[src/rtl/psram_arbiter_if.sv]
// Bundle of the two requester ports and the controller-facing command port of
// psram_arbiter. The arbiter uses the slave view; requesters/controller use master.
interface psram_arbiter_if #(
    parameter int ADDR_W = 22,
    parameter int DATA_W = 16
);
    logic              a_req;
    logic [ADDR_W-1:0] a_addr;
    logic              a_ack;
    logic [DATA_W-1:0] a_rd_data;

    logic              b_req;
    logic              b_write;
    logic [ADDR_W-1:0] b_addr;
    logic [DATA_W-1:0] b_wr_data;
    logic              b_ack;
    logic [DATA_W-1:0] b_rd_data;

    logic              timeout_err;

    logic              m_cmd_en;
    logic              m_cmd_write;
    logic [ADDR_W-1:0] m_addr;
    logic [DATA_W-1:0] m_wr_data;
    logic [DATA_W-1:0] m_rd_data;
    logic              m_data_valid;
    logic              m_busy;

    modport slave (
        input  a_req, a_addr, b_req, b_write, b_addr, b_wr_data,
        input  m_rd_data, m_data_valid, m_busy,
        output a_ack, a_rd_data, b_ack, b_rd_data, timeout_err,
        output m_cmd_en, m_cmd_write, m_addr, m_wr_data
    );

    modport master (
        output a_req, a_addr, b_req, b_write, b_addr, b_wr_data,
        output m_rd_data, m_data_valid, m_busy,
        input  a_ack, a_rd_data, b_ack, b_rd_data, timeout_err,
        input  m_cmd_en, m_cmd_write, m_addr, m_wr_data
    );
endinterface

[src/rtl/psram_arbiter.sv]
// Two-port arbiter/sequencer in front of the PSRAM controller: port A (read,
// high priority) and port B (read/write, starvation-guarded), one op at a time.
module psram_arbiter #(
    parameter int ADDR_W     = 22,
    parameter int DATA_W     = 16,
    parameter int TIMEOUT    = 63,
    parameter int STARVE_MAX = 4
) (
    input  logic             clk,
    input  logic             reset_n,
    psram_arbiter_if.slave   bus
);
    localparam int TO_W = $clog2(TIMEOUT + 1);
    localparam int SV_W = $clog2(STARVE_MAX + 1);

    typedef enum logic [1:0] {
        IDLE  = 2'd0,
        ISSUE = 2'd1,
        WAIT  = 2'd2,
        RESP  = 2'd3
    } state_t;

    state_t            state_r;
    logic              owner_b_r;
    logic [TO_W-1:0]   to_cnt_r;
    logic [SV_W-1:0]   starve_r;

    logic              a_ack_r;
    logic              b_ack_r;
    logic [DATA_W-1:0] a_rd_data_r;
    logic [DATA_W-1:0] b_rd_data_r;
    logic              timeout_err_r;
    logic              m_cmd_en_r;
    logic              m_cmd_write_r;
    logic [ADDR_W-1:0] m_addr_r;
    logic [DATA_W-1:0] m_wr_data_r;

    logic              grant_b_s;
    logic              done_s;
    logic              done_to_s;
    logic [DATA_W-1:0] done_data_s;

    assign bus.a_ack       = a_ack_r;
    assign bus.b_ack       = b_ack_r;
    assign bus.a_rd_data   = a_rd_data_r;
    assign bus.b_rd_data   = b_rd_data_r;
    assign bus.timeout_err = timeout_err_r;
    assign bus.m_cmd_en    = m_cmd_en_r;
    assign bus.m_cmd_write = m_cmd_write_r;
    assign bus.m_addr      = m_addr_r;
    assign bus.m_wr_data   = m_wr_data_r;

    // Arbitration choice for the IDLE grant
    always_comb begin
        grant_b_s = 1'b0;
        if (bus.a_req && bus.b_req) begin
            grant_b_s = (starve_r == SV_W'(STARVE_MAX));
        end else if (bus.b_req) begin
            grant_b_s = 1'b1;
        end else begin
            grant_b_s = 1'b0;
        end
    end

    // WAIT completion: read data, write drain, or forced timeout.
    // The first WAIT cycle ignores m_busy since the controller has not yet seen cmd_en.
    always_comb begin
        done_s      = 1'b0;
        done_to_s   = 1'b0;
        done_data_s = bus.m_rd_data;
        if (state_r == WAIT) begin
            if (!m_cmd_write_r && bus.m_data_valid) begin
                done_s = 1'b1;
            end else if (m_cmd_write_r && !bus.m_busy && (to_cnt_r != {TO_W{1'b0}})) begin
                done_s = 1'b1;
            end else if (to_cnt_r == TO_W'(TIMEOUT - 1)) begin
                done_s      = 1'b1;
                done_to_s   = 1'b1;
                done_data_s = {DATA_W{1'b1}};
            end else begin
                done_s = 1'b0;
            end
        end else begin
            done_s = 1'b0;
        end
    end

    // Sequencer FSM with all outputs registered
    always_ff @(posedge clk or negedge reset_n) begin
        if (!reset_n) begin
            state_r       <= IDLE;
            owner_b_r     <= 1'b0;
            to_cnt_r      <= {TO_W{1'b0}};
            starve_r      <= {SV_W{1'b0}};
            a_ack_r       <= 1'b0;
            b_ack_r       <= 1'b0;
            a_rd_data_r   <= {DATA_W{1'b0}};
            b_rd_data_r   <= {DATA_W{1'b0}};
            timeout_err_r <= 1'b0;
            m_cmd_en_r    <= 1'b0;
            m_cmd_write_r <= 1'b0;
            m_addr_r      <= {ADDR_W{1'b0}};
            m_wr_data_r   <= {DATA_W{1'b0}};
        end else begin
            a_ack_r       <= 1'b0;
            b_ack_r       <= 1'b0;
            timeout_err_r <= 1'b0;
            m_cmd_en_r    <= 1'b0;
            case (state_r)
                IDLE: begin
                    if (bus.a_req || bus.b_req) begin
                        owner_b_r <= grant_b_s;
                        state_r   <= ISSUE;
                        if (grant_b_s) begin
                            m_cmd_write_r <= bus.b_write;
                            m_addr_r      <= bus.b_addr;
                            m_wr_data_r   <= bus.b_wr_data;
                            starve_r      <= {SV_W{1'b0}};
                        end else begin
                            m_cmd_write_r <= 1'b0;
                            m_addr_r      <= bus.a_addr;
                            if (!bus.b_req) begin
                                starve_r <= {SV_W{1'b0}};
                            end else if (starve_r != SV_W'(STARVE_MAX)) begin
                                starve_r <= starve_r + SV_W'(1'b1);
                            end else begin
                                starve_r <= starve_r;
                            end
                        end
                    end else begin
                        state_r <= IDLE;
                    end
                end
                ISSUE: begin
                    if (bus.m_busy) begin
                        state_r <= ISSUE;
                    end else begin
                        m_cmd_en_r <= 1'b1;
                        to_cnt_r   <= {TO_W{1'b0}};
                        state_r    <= WAIT;
                    end
                end
                WAIT: begin
                    if (done_s) begin
                        state_r       <= RESP;
                        timeout_err_r <= done_to_s;
                        if (owner_b_r) begin
                            b_ack_r <= 1'b1;
                            if (!m_cmd_write_r) begin
                                b_rd_data_r <= done_data_s;
                            end else begin
                                b_rd_data_r <= b_rd_data_r;
                            end
                        end else begin
                            a_ack_r     <= 1'b1;
                            a_rd_data_r <= done_data_s;
                        end
                    end else begin
                        to_cnt_r <= to_cnt_r + TO_W'(1'b1);
                    end
                end
                RESP: begin
                    to_cnt_r <= {TO_W{1'b0}};
                    state_r  <= IDLE;
                end
                default: begin
                    state_r <= IDLE;
                end
            endcase
        end
    end
endmodule
[src/flat_wrapper.sv]
// flat-port wrapper written by rule: the top's interface ports become plain ports
module psram_arbiter_flat 
#(
    parameter int ADDR_W     = 22,
    parameter int DATA_W     = 16,
    parameter int TIMEOUT    = 63,
    parameter int STARVE_MAX = 4
)
  (clk, reset_n, bus_a_req, bus_a_addr, bus_b_req, bus_b_write, bus_b_addr, bus_b_wr_data, bus_m_rd_data, bus_m_data_valid, bus_m_busy, bus_a_ack, bus_a_rd_data, bus_b_ack, bus_b_rd_data, bus_timeout_err, bus_m_cmd_en, bus_m_cmd_write, bus_m_addr, bus_m_wr_data);
  psram_arbiter_if #(.ADDR_W(ADDR_W), .DATA_W(DATA_W)) bus_i ();
  input  logic clk;
  input  logic reset_n;
  input wire logic [$bits(bus_i.a_req)-1:0] bus_a_req;
  input wire logic [$bits(bus_i.a_addr)-1:0] bus_a_addr;
  input wire logic [$bits(bus_i.b_req)-1:0] bus_b_req;
  input wire logic [$bits(bus_i.b_write)-1:0] bus_b_write;
  input wire logic [$bits(bus_i.b_addr)-1:0] bus_b_addr;
  input wire logic [$bits(bus_i.b_wr_data)-1:0] bus_b_wr_data;
  input wire logic [$bits(bus_i.m_rd_data)-1:0] bus_m_rd_data;
  input wire logic [$bits(bus_i.m_data_valid)-1:0] bus_m_data_valid;
  input wire logic [$bits(bus_i.m_busy)-1:0] bus_m_busy;
  output wire logic [$bits(bus_i.a_ack)-1:0] bus_a_ack;
  output wire logic [$bits(bus_i.a_rd_data)-1:0] bus_a_rd_data;
  output wire logic [$bits(bus_i.b_ack)-1:0] bus_b_ack;
  output wire logic [$bits(bus_i.b_rd_data)-1:0] bus_b_rd_data;
  output wire logic [$bits(bus_i.timeout_err)-1:0] bus_timeout_err;
  output wire logic [$bits(bus_i.m_cmd_en)-1:0] bus_m_cmd_en;
  output wire logic [$bits(bus_i.m_cmd_write)-1:0] bus_m_cmd_write;
  output wire logic [$bits(bus_i.m_addr)-1:0] bus_m_addr;
  output wire logic [$bits(bus_i.m_wr_data)-1:0] bus_m_wr_data;
  assign bus_i.a_req = bus_a_req;
  assign bus_i.a_addr = bus_a_addr;
  assign bus_i.b_req = bus_b_req;
  assign bus_i.b_write = bus_b_write;
  assign bus_i.b_addr = bus_b_addr;
  assign bus_i.b_wr_data = bus_b_wr_data;
  assign bus_i.m_rd_data = bus_m_rd_data;
  assign bus_i.m_data_valid = bus_m_data_valid;
  assign bus_i.m_busy = bus_m_busy;
  assign bus_a_ack = bus_i.a_ack;
  assign bus_a_rd_data = bus_i.a_rd_data;
  assign bus_b_ack = bus_i.b_ack;
  assign bus_b_rd_data = bus_i.b_rd_data;
  assign bus_timeout_err = bus_i.timeout_err;
  assign bus_m_cmd_en = bus_i.m_cmd_en;
  assign bus_m_cmd_write = bus_i.m_cmd_write;
  assign bus_m_addr = bus_i.m_addr;
  assign bus_m_wr_data = bus_i.m_wr_data;
  psram_arbiter #(.ADDR_W(ADDR_W), .DATA_W(DATA_W), .TIMEOUT(TIMEOUT), .STARVE_MAX(STARVE_MAX)) u_core (.clk(clk), .reset_n(reset_n), .bus(bus_i));
endmodule
[config.mk]
export PLATFORM = asap7
export DESIGN_NAME = psram_arbiter_flat
export DESIGN_NICKNAME = d
export VERILOG_FILES = /design/src/rtl/psram_arbiter_if.sv /design/src/rtl/psram_arbiter.sv /design/src/flat_wrapper.sv
export SDC_FILE = /design/constraint.sdc
export NUM_CORES = 1
export LEC_CHECK = 0
export ABC_AREA = 0
export BUFFER_PORTS_ARGS = -buffer_cell BUFx2_ASAP7_75t_R
export CAP_MARGIN = 20
export CORE_MARGIN = 1
export CORE_UTILIZATION = 54
export CORNER = BC
export CTS_BUF_LIST = BUFx4_ASAP7_75t_R BUFx8_ASAP7_75t_R
export DETAILED_ROUTE_END_ITERATION = 7
export PLACE_DENSITY = 0.82
export SYNTH_ARGS = -nofsm -noshare
export SYNTH_HDL_FRONTEND = slang
export SYNTH_SLANG_ARGS = --single-unit
[constraint.sdc]
# times in ps, capacitances in fF
create_clock -name clk -period 230 [get_ports clk]
set_input_delay 46 -clock clk [delete_from_list [all_inputs] [get_ports clk]]
set_output_delay 46 -clock clk [all_outputs]
set_load 1 [all_outputs]
Word-level counts from Yosys, hierarchy flattened. Index checks and enable logic that the tools add are counted.

RAM bits: 0. Input port bits: 83. Bits in read-only memories: 0. Flip-flop bits (word level): 87. Logic and storage cells: 76. Memories: 0. Latch bits: 0.

Add/sub/neg operators: 2. Div/mod/pow operators: 0. Multiply operators: 0. Bitwise gates (word level): 2. Reductions and logical operators: 16. Equality and inequality tests: 10. Muxes and demuxes: 33. $lt $le $gt $ge: 0. Shift operators: 0.

Operators by type and width (count): 16-bit two-way mux (3); 22-bit two-way mux (1); 1-bit two-way mux (20); 6-bit one-hot mux with 3 select lines (1); 6-bit two-way mux (2); 3-bit AND reduction (4); 3-bit two-way mux (3); 2-bit one-hot mux with 4 select lines (1); 6-bit by 1-bit adder with 6-bit output (second input constant) (1); 6-bit equality test (second input constant) (1); 6-bit nonzero test (1); 2-bit equality test (second input constant) (2); 1-bit logical AND (4); 2-bit two-way mux (2); 2-bit != test (second input constant) (2); 4-bit AND reduction (1); 3-bit by 1-bit adder with 3-bit output (second input constant) (1); 3-bit equality test (second input constant) (1); 3-bit by 1-bit != test with 1-bit output (second input constant) (1); 3-bit != test (second input constant) (1); 3-bit nonzero test (1); 2-bit by 1-bit equality test with 1-bit output (second input constant) (1); 1-bit logical NOT (2); 2-bit logical NOT (1); 4 further kinds (5).

Longest topological paths before layout. Gate-level depths: netlist (run 1).

Depth in word-level cells: 8. Gate-level depth with buffers: 8. Gate-level depth less buffers: 5.

Worst setup path after synthesis (run 1). OpenSTA, ideal clock, no wires.

Path kind: register -> register. From: reg u_core.to_cnt_r[3]. To: reg u_core.b_rd_data_r[10], in the netlist u_core.bus.b_rd_data[10]. Cell stages (with the launch flop): 8. Clock period less this slack: 199.0 ps. Required time: 214.6 ps. Data arrival time: 183.7 ps. Path slack: 31.0 ps. Buffers on the path: 2. Path through: DFFASRHQNx1 -> OR3x1 -> OR4x1 -> OA21x2 -> OR2x6 -> BUFx12f -> BUFx12f -> AOI22x1.

Word-level cells in the longest chain between the ends: 6. Elaborated cells on any way between the ends: 11. Classes of those cells: eq/ne: 1; mux: 7; reduce/logical: 3.

RTL lines: start: declaration (RTL line psram_arbiter.sv:25) `logic [TO_W-1:0] to_cnt_r;`; start signal: assignment (RTL line psram_arbiter.sv:93) `to_cnt_r <= {TO_W{1'b0}};`; start signal: assignment (RTL line psram_arbiter.sv:139) `to_cnt_r <= {TO_W{1'b0}};`; start signal: assignment (RTL line psram_arbiter.sv:159) `to_cnt_r <= to_cnt_r + TO_W'(1'b1);`; 6-bit equality test / 6-bit nonzero test (equally long branches) (RTL line psram_arbiter.sv:76, psram_arbiter.sv:74); 1-bit two-way mux / 1-bit logical AND (equally long branches) (RTL line psram_arbiter.sv:76, psram_arbiter.sv:74); 1-bit two-way mux (RTL line psram_arbiter.sv:74) `end else if (m_cmd_write_r && !bus.m_busy && (to_cnt_r != {TO_W{1'b0}})) begin`; 1-bit two-way mux (RTL line psram_arbiter.sv:72) `if (!m_cmd_write_r && bus.m_data_valid) begin`; 1-bit two-way mux (RTL line psram_arbiter.sv:71) `if (state_r == WAIT) begin`; 4-bit AND reduction (no source line); end signal: assignment (RTL line psram_arbiter.sv:98) `b_rd_data_r <= {DATA_W{1'b0}};`; end signal: assignment (RTL line psram_arbiter.sv:150) `b_rd_data_r <= done_data_s;`; end signal: assignment (RTL line psram_arbiter.sv:152) `b_rd_data_r <= b_rd_data_r;`; end: declaration (RTL line psram_arbiter.sv:31) `logic [DATA_W-1:0] b_rd_data_r;`.

Several ways; a longest one is shown, not always the timed one. A chain may end at the register's enable or synchronous reset.

Final worst setup path (run 1).
From: reg u_core.to_cnt_r[0]. To: reg u_core.a_rd_data_r[7], in the netlist u_core.bus.a_rd_data[7].

Word-level cells in the longest chain between the ends: 6. Elaborated cells on any way between the ends: 11. Classes of those cells: eq/ne: 1; mux: 7; reduce/logical: 3.

RTL lines: 6-bit equality test / 6-bit nonzero test (equally long branches) (RTL line psram_arbiter.sv:76, psram_arbiter.sv:74); 1-bit two-way mux / 1-bit logical AND (equally long branches) (RTL line psram_arbiter.sv:76, psram_arbiter.sv:74); 1-bit two-way mux (RTL line psram_arbiter.sv:74); 1-bit two-way mux (RTL line psram_arbiter.sv:72); 1-bit two-way mux (RTL line psram_arbiter.sv:71); 3-bit AND reduction (no source line); end signal: assignment (RTL line psram_arbiter.sv:97) `a_rd_data_r <= {DATA_W{1'b0}};`; end signal: assignment (RTL line psram_arbiter.sv:156) `a_rd_data_r <= done_data_s;`; end: declaration (RTL line psram_arbiter.sv:30) `logic [DATA_W-1:0] a_rd_data_r;`.

Several ways; a longest one is shown, not always the timed one.

==> metrics.csv, run 1 <==
stage,metric,value,unit
run_status,status,completed,
logic_synthesis,Avg Synthesized Cell Area,0.145,um2
clock_tree,hold_buf cts,0,
floorplanning,Die Span Y,12.8,um
floorplanning,Starting Density,55.6,%
sta,Fmax,4.78,GHz
clock_tree,clock slew seen by the registers of the worst setup and hold paths,19,ps
clock_tree,# Post-CTS Setup Buffers,0,
sta,setup repair after global routing missed its margin,false,
sta,Rel. slew slack,67.4,%
place,Detail Placement HPWL,1.03,mm
global_routing,Overall Global Routing Usage,9.78,%
critical_path,Worst EP required,273,ps
logic_synthesis,"flops & latches, synth",87,
critical_path,Worst R2R Path Depth,5,
sta,setup TNS,0,ps
logic_synthesis,asr flop ratio synth,100,%
floorplanning,core area,113,um2
clock_tree,CTS Buffer Depth,2,
floorplanning,die area,164,um2
place,Placement Setup Slack,26.3,ps
global_routing,M4 GRT Util,4.88,%
sta,actual slew at the worst max-slew pin,104,ps
cells_and_area,share of layout cells above drive strength 1,36.1,%
critical_path,worst-path cell chain,AND4x1 -> AND4x1 -> OA21x2 -> NOR3x2 -> OA22x2,
logic_synthesis,synth top area cells,"DFFASRHQNx1 52%, INVx1 7.2%, AO21x1 6.3%",
critical_path,"reg-to-reg slack, setup",21,ps
critical_path,CP arrival,253,ps
sta,Hold Fails Final Rpt,0,
floorplanning,Die W,12.8,um
routing,Total Routed Length,1.29,mm
global_routing,pin count of the biggest net entering global routing,45,
critical_path,CP Launch Type,flip-flop,
sta,Max Slew Vio Count,0,
critical_path,slowest CP cell,DFFASRHQNx1,
sta,minimum clock period,209,ps
worst_hold_path,Worst Hold Class,in2async,
clock_tree,later-pin clock latency in the skew report,47,ps
critical_path,worst-path maximum fanout,17,
cells_and_area,Area Overhead vs Synth,28.6,%
cells_and_area,Final #Nets,762,
critical_path,"Top cell by count, worst path",AND4x1,
cells_and_area,Final Instance Count excl. Fillers,762,
global_routing,vias in the first global route,4585,
sta,worst setup margin,20.7,ps
run,max-cap check violation count,0,
logic_synthesis,largest area contributor in the netlist,DFFASRHQNx1,
critical_path,Critical Path End Type,flip-flop,
sta,clock skew,3.12,ps
clock_tree,H-tree depth,3,
routing,vias per inst,6.17,
cells_and_area,"commonest non-fill, non-tap cell in the layout",BUFx2,
logic_synthesis,Syn Inst Count,435,
place,dpl cells,746,
routing,wire per inst,1.70,um
clock_tree,CTS buffer count,9,
global_routing,grt M2 use,21.4,%
floorplanning,IO Pins,158,
power,Pwr per Cell Area,32100,mW/mm2
critical_path,Crit Path Class,reg2reg,
logic_synthesis,ys flop type,DFFASRHQNx1,
cells_and_area,area occupied by multi-input gates,22.8,um2
routing,DRC Markers,0,
global_routing,first-pass GRT wire length,2.10,mm
logic_synthesis,"Distinct cells, synth",36,
clock_tree,clock root cell,BUFx4,
clock_tree,clk sink count,87,
routing,initial DRC count,110,
logic_synthesis,sequential cell area fraction in the yosys report,52.4,%
routing,vias post-DR,4705,
routing,Final ANT Viol Nets,0,
cells_and_area,fill count,608,
global_routing,busiest grt layer,M2,
power,Pwr Total,2.60,mW
cells_and_area,"commonest cells after routing, fill and taps aside","157 x BUFx2, 103 x INVx1, 87 x DFFASRHQNx1, 87 x TIEHIx1, 45 x AO21x1",
global_routing,M3 Use GR,18.6,%
logic_synthesis,"Warnings, synthesis",1,
clock_tree,CTS tree,built,
cells_and_area,FF/Latch Area,33.0,um2
logic_synthesis,Yosys top cell area share,52.4,%
global_routing,remaining global-route overflow,0,
floorplanning,row cnt,39,
critical_path,"slowest stage delay, CP",50,ps
power,Leakage,37.4,nW
clock_tree,post-CTS sizing,0,
sta,final setup vio count,0,
power,VDD IR max,0.0147,V
routing,DRT Pass-1 Iters,4,
logic_synthesis,Synth Cell Area,62.9,um2
cells_and_area,# diodes,0,
place,IO buf count,157,
place,RePlAce Congestion,0.568,
cells_and_area,post-layout util,71.5,%
sta,fraction of the cycle the final worst path needs,91.0,%
-- worst paths after layout --
kind / startpoint / end
setup reg to reg: u_core.to_cnt_r[0]$_DFFE_PN0P_ / u_core.bus.a_rd_data[7]$_DFFE_PN0P_
min in group clk: bus_b_wr_data[13] / u_core.bus.m_wr_data[13]$_DFFE_PN0P_
hold reg to reg: u_core.bus.b_rd_data[3]$_DFFE_PN0P_ / u_core.bus.b_rd_data[3]$_DFFE_PN0P_
hold / removal: reset_n / u_core.bus.b_rd_data[4]$_DFFE_PN0P_
max in group asynchronous: reset_n / u_core.bus.a_rd_data[7]$_DFFE_PN0P_
setup / recovery: u_core.to_cnt_r[0]$_DFFE_PN0P_ / u_core.bus.a_rd_data[7]$_DFFE_PN0P_
-- where the power goes --
part / switching [mW] / total, mW / internal [mW]
sequential: 0.168 / 1.09 / 0.919
clock: 0.196 / 0.323 / 0.127
combinational: 0.565 / 1.19 / 0.622
total: 0.929 / 2.60 / 1.67
-- Yosys cell counts (all sizes together), types with 5 or more instances --
cell	number
INV	105
DFFASRHQN	87
AO21	45
AND3	29
OA21	28
NAND2	26
BUF	23
NOR2	20
AOI22	16
OA22	16
AND4	6
OR3	5
-- critical path: cells and delay by family (launching register included) --
family / cells / cell delay (ps)
and+or+nand+nor: 3 / 86
AOI/OAI and AO/OA: 2 / 64
DFF: 1 / 50
-- stage by stage --
step	instance area, um2	hold WS [ps]
after global routing	80.9	5.21
after global placement	79.3	38.1
after floorplan	66.7	29.1
after detailed placement	79.3	38.4
after CTS	80.9	7.39
final	80.9	7.49
-- final cells by class --
cell class,instances,area share [%]
Clock buffer,11,1.39
Clock inverter,5,0.505
Inverter,105,5.72
Multi-Input combinational cell,219,28.2
Sequential cell,87,40.8
Tap cell,78,2.81
Tie cell,87,4.71
Timing Repair Buffer,170,15.8
-- cell families after synthesis --
logic type             Yosys count  share of synthesized area (%)
AOI/OAI and AO/OA              118                           21.1
and+or+nand+nor                101                           15.2
DFF                             87                           52.4
other                            1                         0.0695
buffers and inverters          128                           11.2
-- sequential cells by signal, summed over array words and instances (netlist names) --
register / cells
u_core.bus.m_cmd_en: 1
u_core.bus.m_wr_data: 16
u_core.bus.a_rd_data: 16
u_core.bus.b_ack: 1
u_core.state_r: 2
u_core.owner_b_r: 1
u_core.bus.m_cmd_write: 1
u_core.starve_r: 3
u_core.bus.timeout_err: 1
u_core.bus.m_addr: 22
u_core.bus.b_rd_data: 16
u_core.bus.a_ack: 1
u_core.to_cnt_r: 6
-- layer usage --
layer / routed length [um] / vias up
M4: 203 / 77
M1: - / 1807
M5: 64 / 0
M7: 0 / -
M6: 0 / 0
M2: 432 / 2455
M3: 592 / 366
Power figures use the tool's default switching activity.
==> run 2: changes to the inputs <==
RECOVER_POWER = 25   (was not set)
==> run 2 against run 1 <==
  * Non-clock buffer count is the same
  * Cell count is the same
  * Sequential share of layout area is essentially flat
  * Hold slack lost 0.93 ps
  * Maximum frequency is essentially flat
  * Count of clock-buffer cells in the layout is the same
  * Core utilization shrank 0.077 points
  * Critical path type unchanged
  * Critical endpoint unchanged
==> metrics.csv, run 2 (same netlist as run 1, synthesis figures left out) <==
stage,metric,value,unit
clock_tree,hold_buf cts,0,
sta,final setup vio count,0,
critical_path,Crit Path Class,reg2reg,
power,VDD IR max,0.0147,V
sta,setup TNS,0,ps
global_routing,Overall Global Routing Usage,9.78,%
cells_and_area,"commonest non-fill, non-tap cell in the layout",BUFx2,
floorplanning,Starting Density,55.6,%
floorplanning,IO Pins,158,
critical_path,CP arrival,253,ps
sta,minimum clock period,209,ps
floorplanning,core area,113,um2
sta,Rel. slew slack,68.2,%
power,Pwr per Cell Area,32100,mW/mm2
power,Leakage,37.3,nW
clock_tree,clock root cell,BUFx4,
sta,clock skew,3.12,ps
cells_and_area,post-layout util,71.4,%
sta,setup repair after global routing missed its margin,false,
routing,DRT Pass-1 Iters,4,
power,Pwr Total,2.60,mW
routing,vias post-DR,4711,
run_status,status,completed,
place,IO buf count,157,
sta,Max Slew Vio Count,0,
cells_and_area,"commonest cells after routing, fill and taps aside","159 x BUFx2, 103 x INVx1, 87 x DFFASRHQNx1, 87 x TIEHIx1, 45 x AO21x1",
clock_tree,CTS Buffer Depth,2,
critical_path,slowest CP cell,DFFASRHQNx1,
place,Placement Setup Slack,26.3,ps
global_routing,first-pass GRT wire length,2.10,mm
routing,Total Routed Length,1.29,mm
critical_path,"reg-to-reg slack, setup",21,ps
global_routing,vias in the first global route,4585,
floorplanning,Die Span Y,12.8,um
clock_tree,H-tree depth,3,
routing,DRC Markers,0,
critical_path,worst-path cell chain,AND4x1 -> AND4x1 -> OA21x2 -> NOR3x2 -> OA22x2,
run,max-cap check violation count,0,
sta,Hold Fails Final Rpt,0,
sta,actual slew at the worst max-slew pin,102,ps
routing,vias per inst,6.18,
clock_tree,CTS tree,built,
critical_path,Worst EP required,273,ps
clock_tree,clock slew seen by the registers of the worst setup and hold paths,19,ps
critical_path,worst-path maximum fanout,17,
cells_and_area,max FFs per register,22,
critical_path,"Top cell by count, worst path",AND4x1,
critical_path,CP Launch Type,flip-flop,
clock_tree,clk sink count,87,
sta,fraction of the cycle the final worst path needs,91.0,%
global_routing,remaining global-route overflow,0,
place,Detail Placement HPWL,1.03,mm
sta,worst setup margin,20.7,ps
floorplanning,Die W,12.8,um
clock_tree,later-pin clock latency in the skew report,47,ps
cells_and_area,# diodes,0,
clock_tree,CTS buffer count,9,
clock_tree,# Post-CTS Setup Buffers,0,
floorplanning,die area,164,um2
floorplanning,row cnt,39,
worst_hold_path,Worst Hold Class,in2async,
critical_path,Critical Path End Type,flip-flop,
cells_and_area,Final #Nets,762,
routing,initial DRC count,110,
cells_and_area,post-route cell area,80.8,um2
place,placed cell areas,79.3,um2
place,RePlAce Congestion,0.568,
cells_and_area,Area Overhead vs Synth,28.4,%
routing,wire per inst,1.70,um
cells_and_area,share of layout cells above drive strength 1,36.1,%
clock_tree,post-CTS sizing,0,
critical_path,"slowest stage delay, CP",50,ps
sta,Fmax,4.78,GHz
global_routing,pin count of the biggest net entering global routing,45,
routing,Final ANT Viol Nets,0,
## run 2: per-stage QoR
step / std cells / hold slack [ps]
6_report: 762 / 6.57
5_1_grt: 762 / 5.21
3_3_place_gp: 746 / 38.1
3_5_place_dp: 746 / 38.4
2_1_floorplan: 521 / 29.1
4_1_cts: 762 / 7.39
## run 2: worst max-delay path: cells and delay by family, from the launching register on
| kind | cells | cell delay (ps) |
|---|---|---|
| and+or+nand+nor | 3 | 86 |
| AOI/OAI and AO/OA | 2 | 64 |
| DFF | 1 | 50 |
## run 2: where the power goes
part	switching, mW	internal, mW
Clock	0.196	0.127
Sequential	0.168	0.919
Combinational	0.564	0.621
## run 2: layout make-up
class,count,area [um2]
Timing Repair Buffer,170,12.7
Sequential cell,87,33.0
Multi-Input combinational cell,219,22.8
Fill cell,610,32.4
Inverter,105,4.62
Tie cell,87,3.81
Clock inverter,5,0.408
Tap cell,78,2.27
Clock buffer,11,1.12
## run 2: worst paths after layout
path	cells past startpoint	endpoint	start
max in group asynchronous	2	u_core.bus.m_addr[19]$_DFFE_PN0P_	reset_n
max	5	u_core.bus.a_rd_data[7]$_DFFE_PN0P_	u_core.to_cnt_r[0]$_DFFE_PN0P_
min	1	u_core.bus.b_rd_data[4]$_DFFE_PN0P_	reset_n
max reg2reg	5	u_core.bus.a_rd_data[7]$_DFFE_PN0P_	u_core.to_cnt_r[0]$_DFFE_PN0P_
min reg2reg	1	u_core.bus.b_rd_data[3]$_DFFE_PN0P_	u_core.bus.b_rd_data[3]$_DFFE_PN0P_
min in group clk	2	u_core.bus.m_wr_data[13]$_DFFE_PN0P_	bus_b_wr_data[13]
## run 2: layer usage
metal	part of all wire, %	routed length (um)	global-route usage (%)	up-vias
M4	16	202	4.88	77
M1	-	-	-	1807
M7	0	0	0	-
M6	0	0	0	0
M2	34	433	21.4	2460
M5	5.0	64	3.76	0
M3	46	592	18.6	367
==> run 3: changes to the inputs <==
ABC_AREA = not set   (was 0)
MAX_ROUTING_LAYER = M5   (was not set)
==> run 3 against run 2 <==
  * Clock skew grew 0.50 ps
  * Critical path depth is the same
  * Sequential share of layout area is essentially flat
  * Cell count shrank 0.26%
  * Largest cell class unchanged
  * Worst setup slack lost 8.5 ps
==> metrics.csv, run 3 (same netlist as run 1, synthesis figures left out) <==
stage,metric,value,unit
clock_tree,CTS buffer count,9,
clock_tree,clk sink count,87,
clock_tree,later-pin clock latency in the skew report,48,ps
floorplanning,row cnt,39,
critical_path,Crit Path Class,reg2reg,
cells_and_area,post-layout util,71.3,%
cells_and_area,max FFs per register,22,
cells_and_area,share of layout cells above drive strength 1,35.9,%
sta,Fmax,4.59,GHz
sta,Hold Fails Final Rpt,0,
global_routing,vias in the first global route,4541,
routing,M4 WL,162,um
routing,Final ANT Viol Nets,0,
routing,initial DRC count,70,
power,VDD IR max,0.0163,V
place,Detail Placement HPWL,1.03,mm
clock_tree,hold_buf cts,0,
sta,setup repair after global routing missed its margin,false,
cells_and_area,# diodes,0,
sta,fraction of the cycle the final worst path needs,94.7,%
floorplanning,die area,164,um2
power,Pwr Total,2.62,mW
routing,Total Routed Length,1.29,mm
floorplanning,Die Span Y,12.8,um
run,max-cap check violation count,0,
place,IO buf count,157,
critical_path,R2R Path End,u_core.bus.a_rd_data[12]$_DFFE_PN0P_,
routing,M2 wire length,462,um
routing,vias per inst,6.18,
sta,Max Slew Vio Count,0,
power,Leakage,37.1,nW
floorplanning,Starting Density,55.6,%
run_status,status,completed,
routing,DRT Pass-1 Iters,4,
floorplanning,IO Pins,158,
routing,vias post-DR,4700,
sta,actual slew at the worst max-slew pin,124,ps
clock_tree,# Post-CTS Setup Buffers,0,
critical_path,CP arrival,262,ps
sta,setup TNS,0,ps
power,Pwr per Cell Area,32400,mW/mm2
critical_path,worst-path maximum fanout,17,
sta,clock skew,3.62,ps
clock_tree,clock slew seen by the registers of the worst setup and hold paths,20,ps
critical_path,CP Launch Type,flip-flop,
sta,Rel. slew slack,61.1,%
critical_path,Reg-to-Reg Start,u_core.to_cnt_r[2]$_DFFE_PN0P_,
clock_tree,H-tree depth,3,
critical_path,Worst R2R Path Depth,5,
routing,M3 wire length,607,um
global_routing,remaining global-route overflow,0,
routing,DRC Markers,0,
sta,final setup vio count,0,
critical_path,Critical Path End Type,flip-flop,
place,RePlAce Congestion,0.623,
worst_hold_path,Worst Hold Class,in2async,
floorplanning,Die W,12.8,um
sta,Hold WS,3.81,ps
routing,wire per inst,1.70,um
cells_and_area,Final #Nets,760,
cells_and_area,"commonest non-fill, non-tap cell in the layout",BUFx2,
global_routing,pin count of the biggest net entering global routing,45,
global_routing,first-pass GRT wire length,2.14,mm
clock_tree,CTS tree,built,
place,Placement Setup Slack,17.0,ps
cells_and_area,Area Overhead vs Synth,28.3,%
cells_and_area,fill count,612,
critical_path,Worst EP required,274,ps
floorplanning,core area,113,um2
clock_tree,post-CTS sizing,0,
cells_and_area,"commonest cells after routing, fill and taps aside","159 x BUFx2, 103 x INVx1, 87 x DFFASRHQNx1, 87 x TIEHIx1, 45 x AO21x1",
sta,minimum clock period,218,ps
sta,worst setup margin,12.2,ps
global_routing,Overall Global Routing Usage,12.9,%
critical_path,"reg-to-reg slack, setup",12,ps
clock_tree,clock root cell,BUFx4,
clock_tree,CTS Buffer Depth,2,
-- run 3: cell count changes in the layout (fill, tap and decap cells not counted), sizes merged --
cell	before	now
BUF	181	179
-- run 3: worst max-delay path by stage --
| stage | start | to | slack [ps] | cells after the start |
|---|---|---|---|---|
| after floorplan | u_core.to_cnt_r[3]$_DFFE_PN0P_ | u_core.bus.b_rd_data[10]$_DFFE_PN0P_ | 31 | 7 |
| after global placement | u_core.to_cnt_r[2]$_DFFE_PN0P_ | u_core.bus.a_rd_data[10]$_DFFE_PN0P_ | 22 | 5 |
| after detailed placement | u_core.to_cnt_r[2]$_DFFE_PN0P_ | u_core.bus.a_rd_data[14]$_DFFE_PN0P_ | 17 | 5 |
| after CTS | u_core.to_cnt_r[2]$_DFFE_PN0P_ | u_core.bus.a_rd_data[14]$_DFFE_PN0P_ | 15 | 5 |
| after global routing | u_core.to_cnt_r[2]$_DFFE_PN0P_ | u_core.bus.a_rd_data[4]$_DFFE_PN0P_ | 7 | 5 |
| final | u_core.to_cnt_r[2]$_DFFE_PN0P_ | u_core.bus.a_rd_data[12]$_DFFE_PN0P_ | 12 | 5 |
-- run 3: per-layer routing --
| metal | GRT usage [%] | vias up | part of all wire [%] |
|---|---|---|---|
| M1 | - | 1802 | - |
| M5 | 3.54 | 0 | 4.7 |
| M4 | 4.03 | 77 | 13 |
| M2 | 22.8 | 2472 | 36 |
| M6 | - | 0 | 0 |
| M3 | 18.8 | 349 | 47 |
| M7 | - | - | 0 |
-- run 3: layout make-up --
cell class,count,area (um2),area share (%)
tie cells,87,3.81,4.72
repair buffers,168,12.5,15.5
well taps,78,2.27,2.82
inverters,105,4.62,5.73
flip-flops and latches,87,33.0,40.9
clock buffers,11,1.20,1.48
multi-input cells,219,22.8,28.3
clock inverters,5,0.481,0.596
-- run 3: critical path: stages, from the launching register on --
cell         delay, ps
DFFASRHQNx1         59
AND4x1              26
AND4x1              25
OA21x2              37
NOR3x2              36
OA22x2              28
-- run 3: where the power goes --
part	internal [mW]	switching (mW)
logic	0.620	0.560
clock network	0.140	0.206
registers	0.919	0.172
-- run 3: through the flow --
stage	instances	cell area [um2]
after floorplan	521	66.7
after global placement	744	79.2
after detailed placement	744	79.2
after CTS	760	80.8
after global routing	760	80.7
final	760	80.7
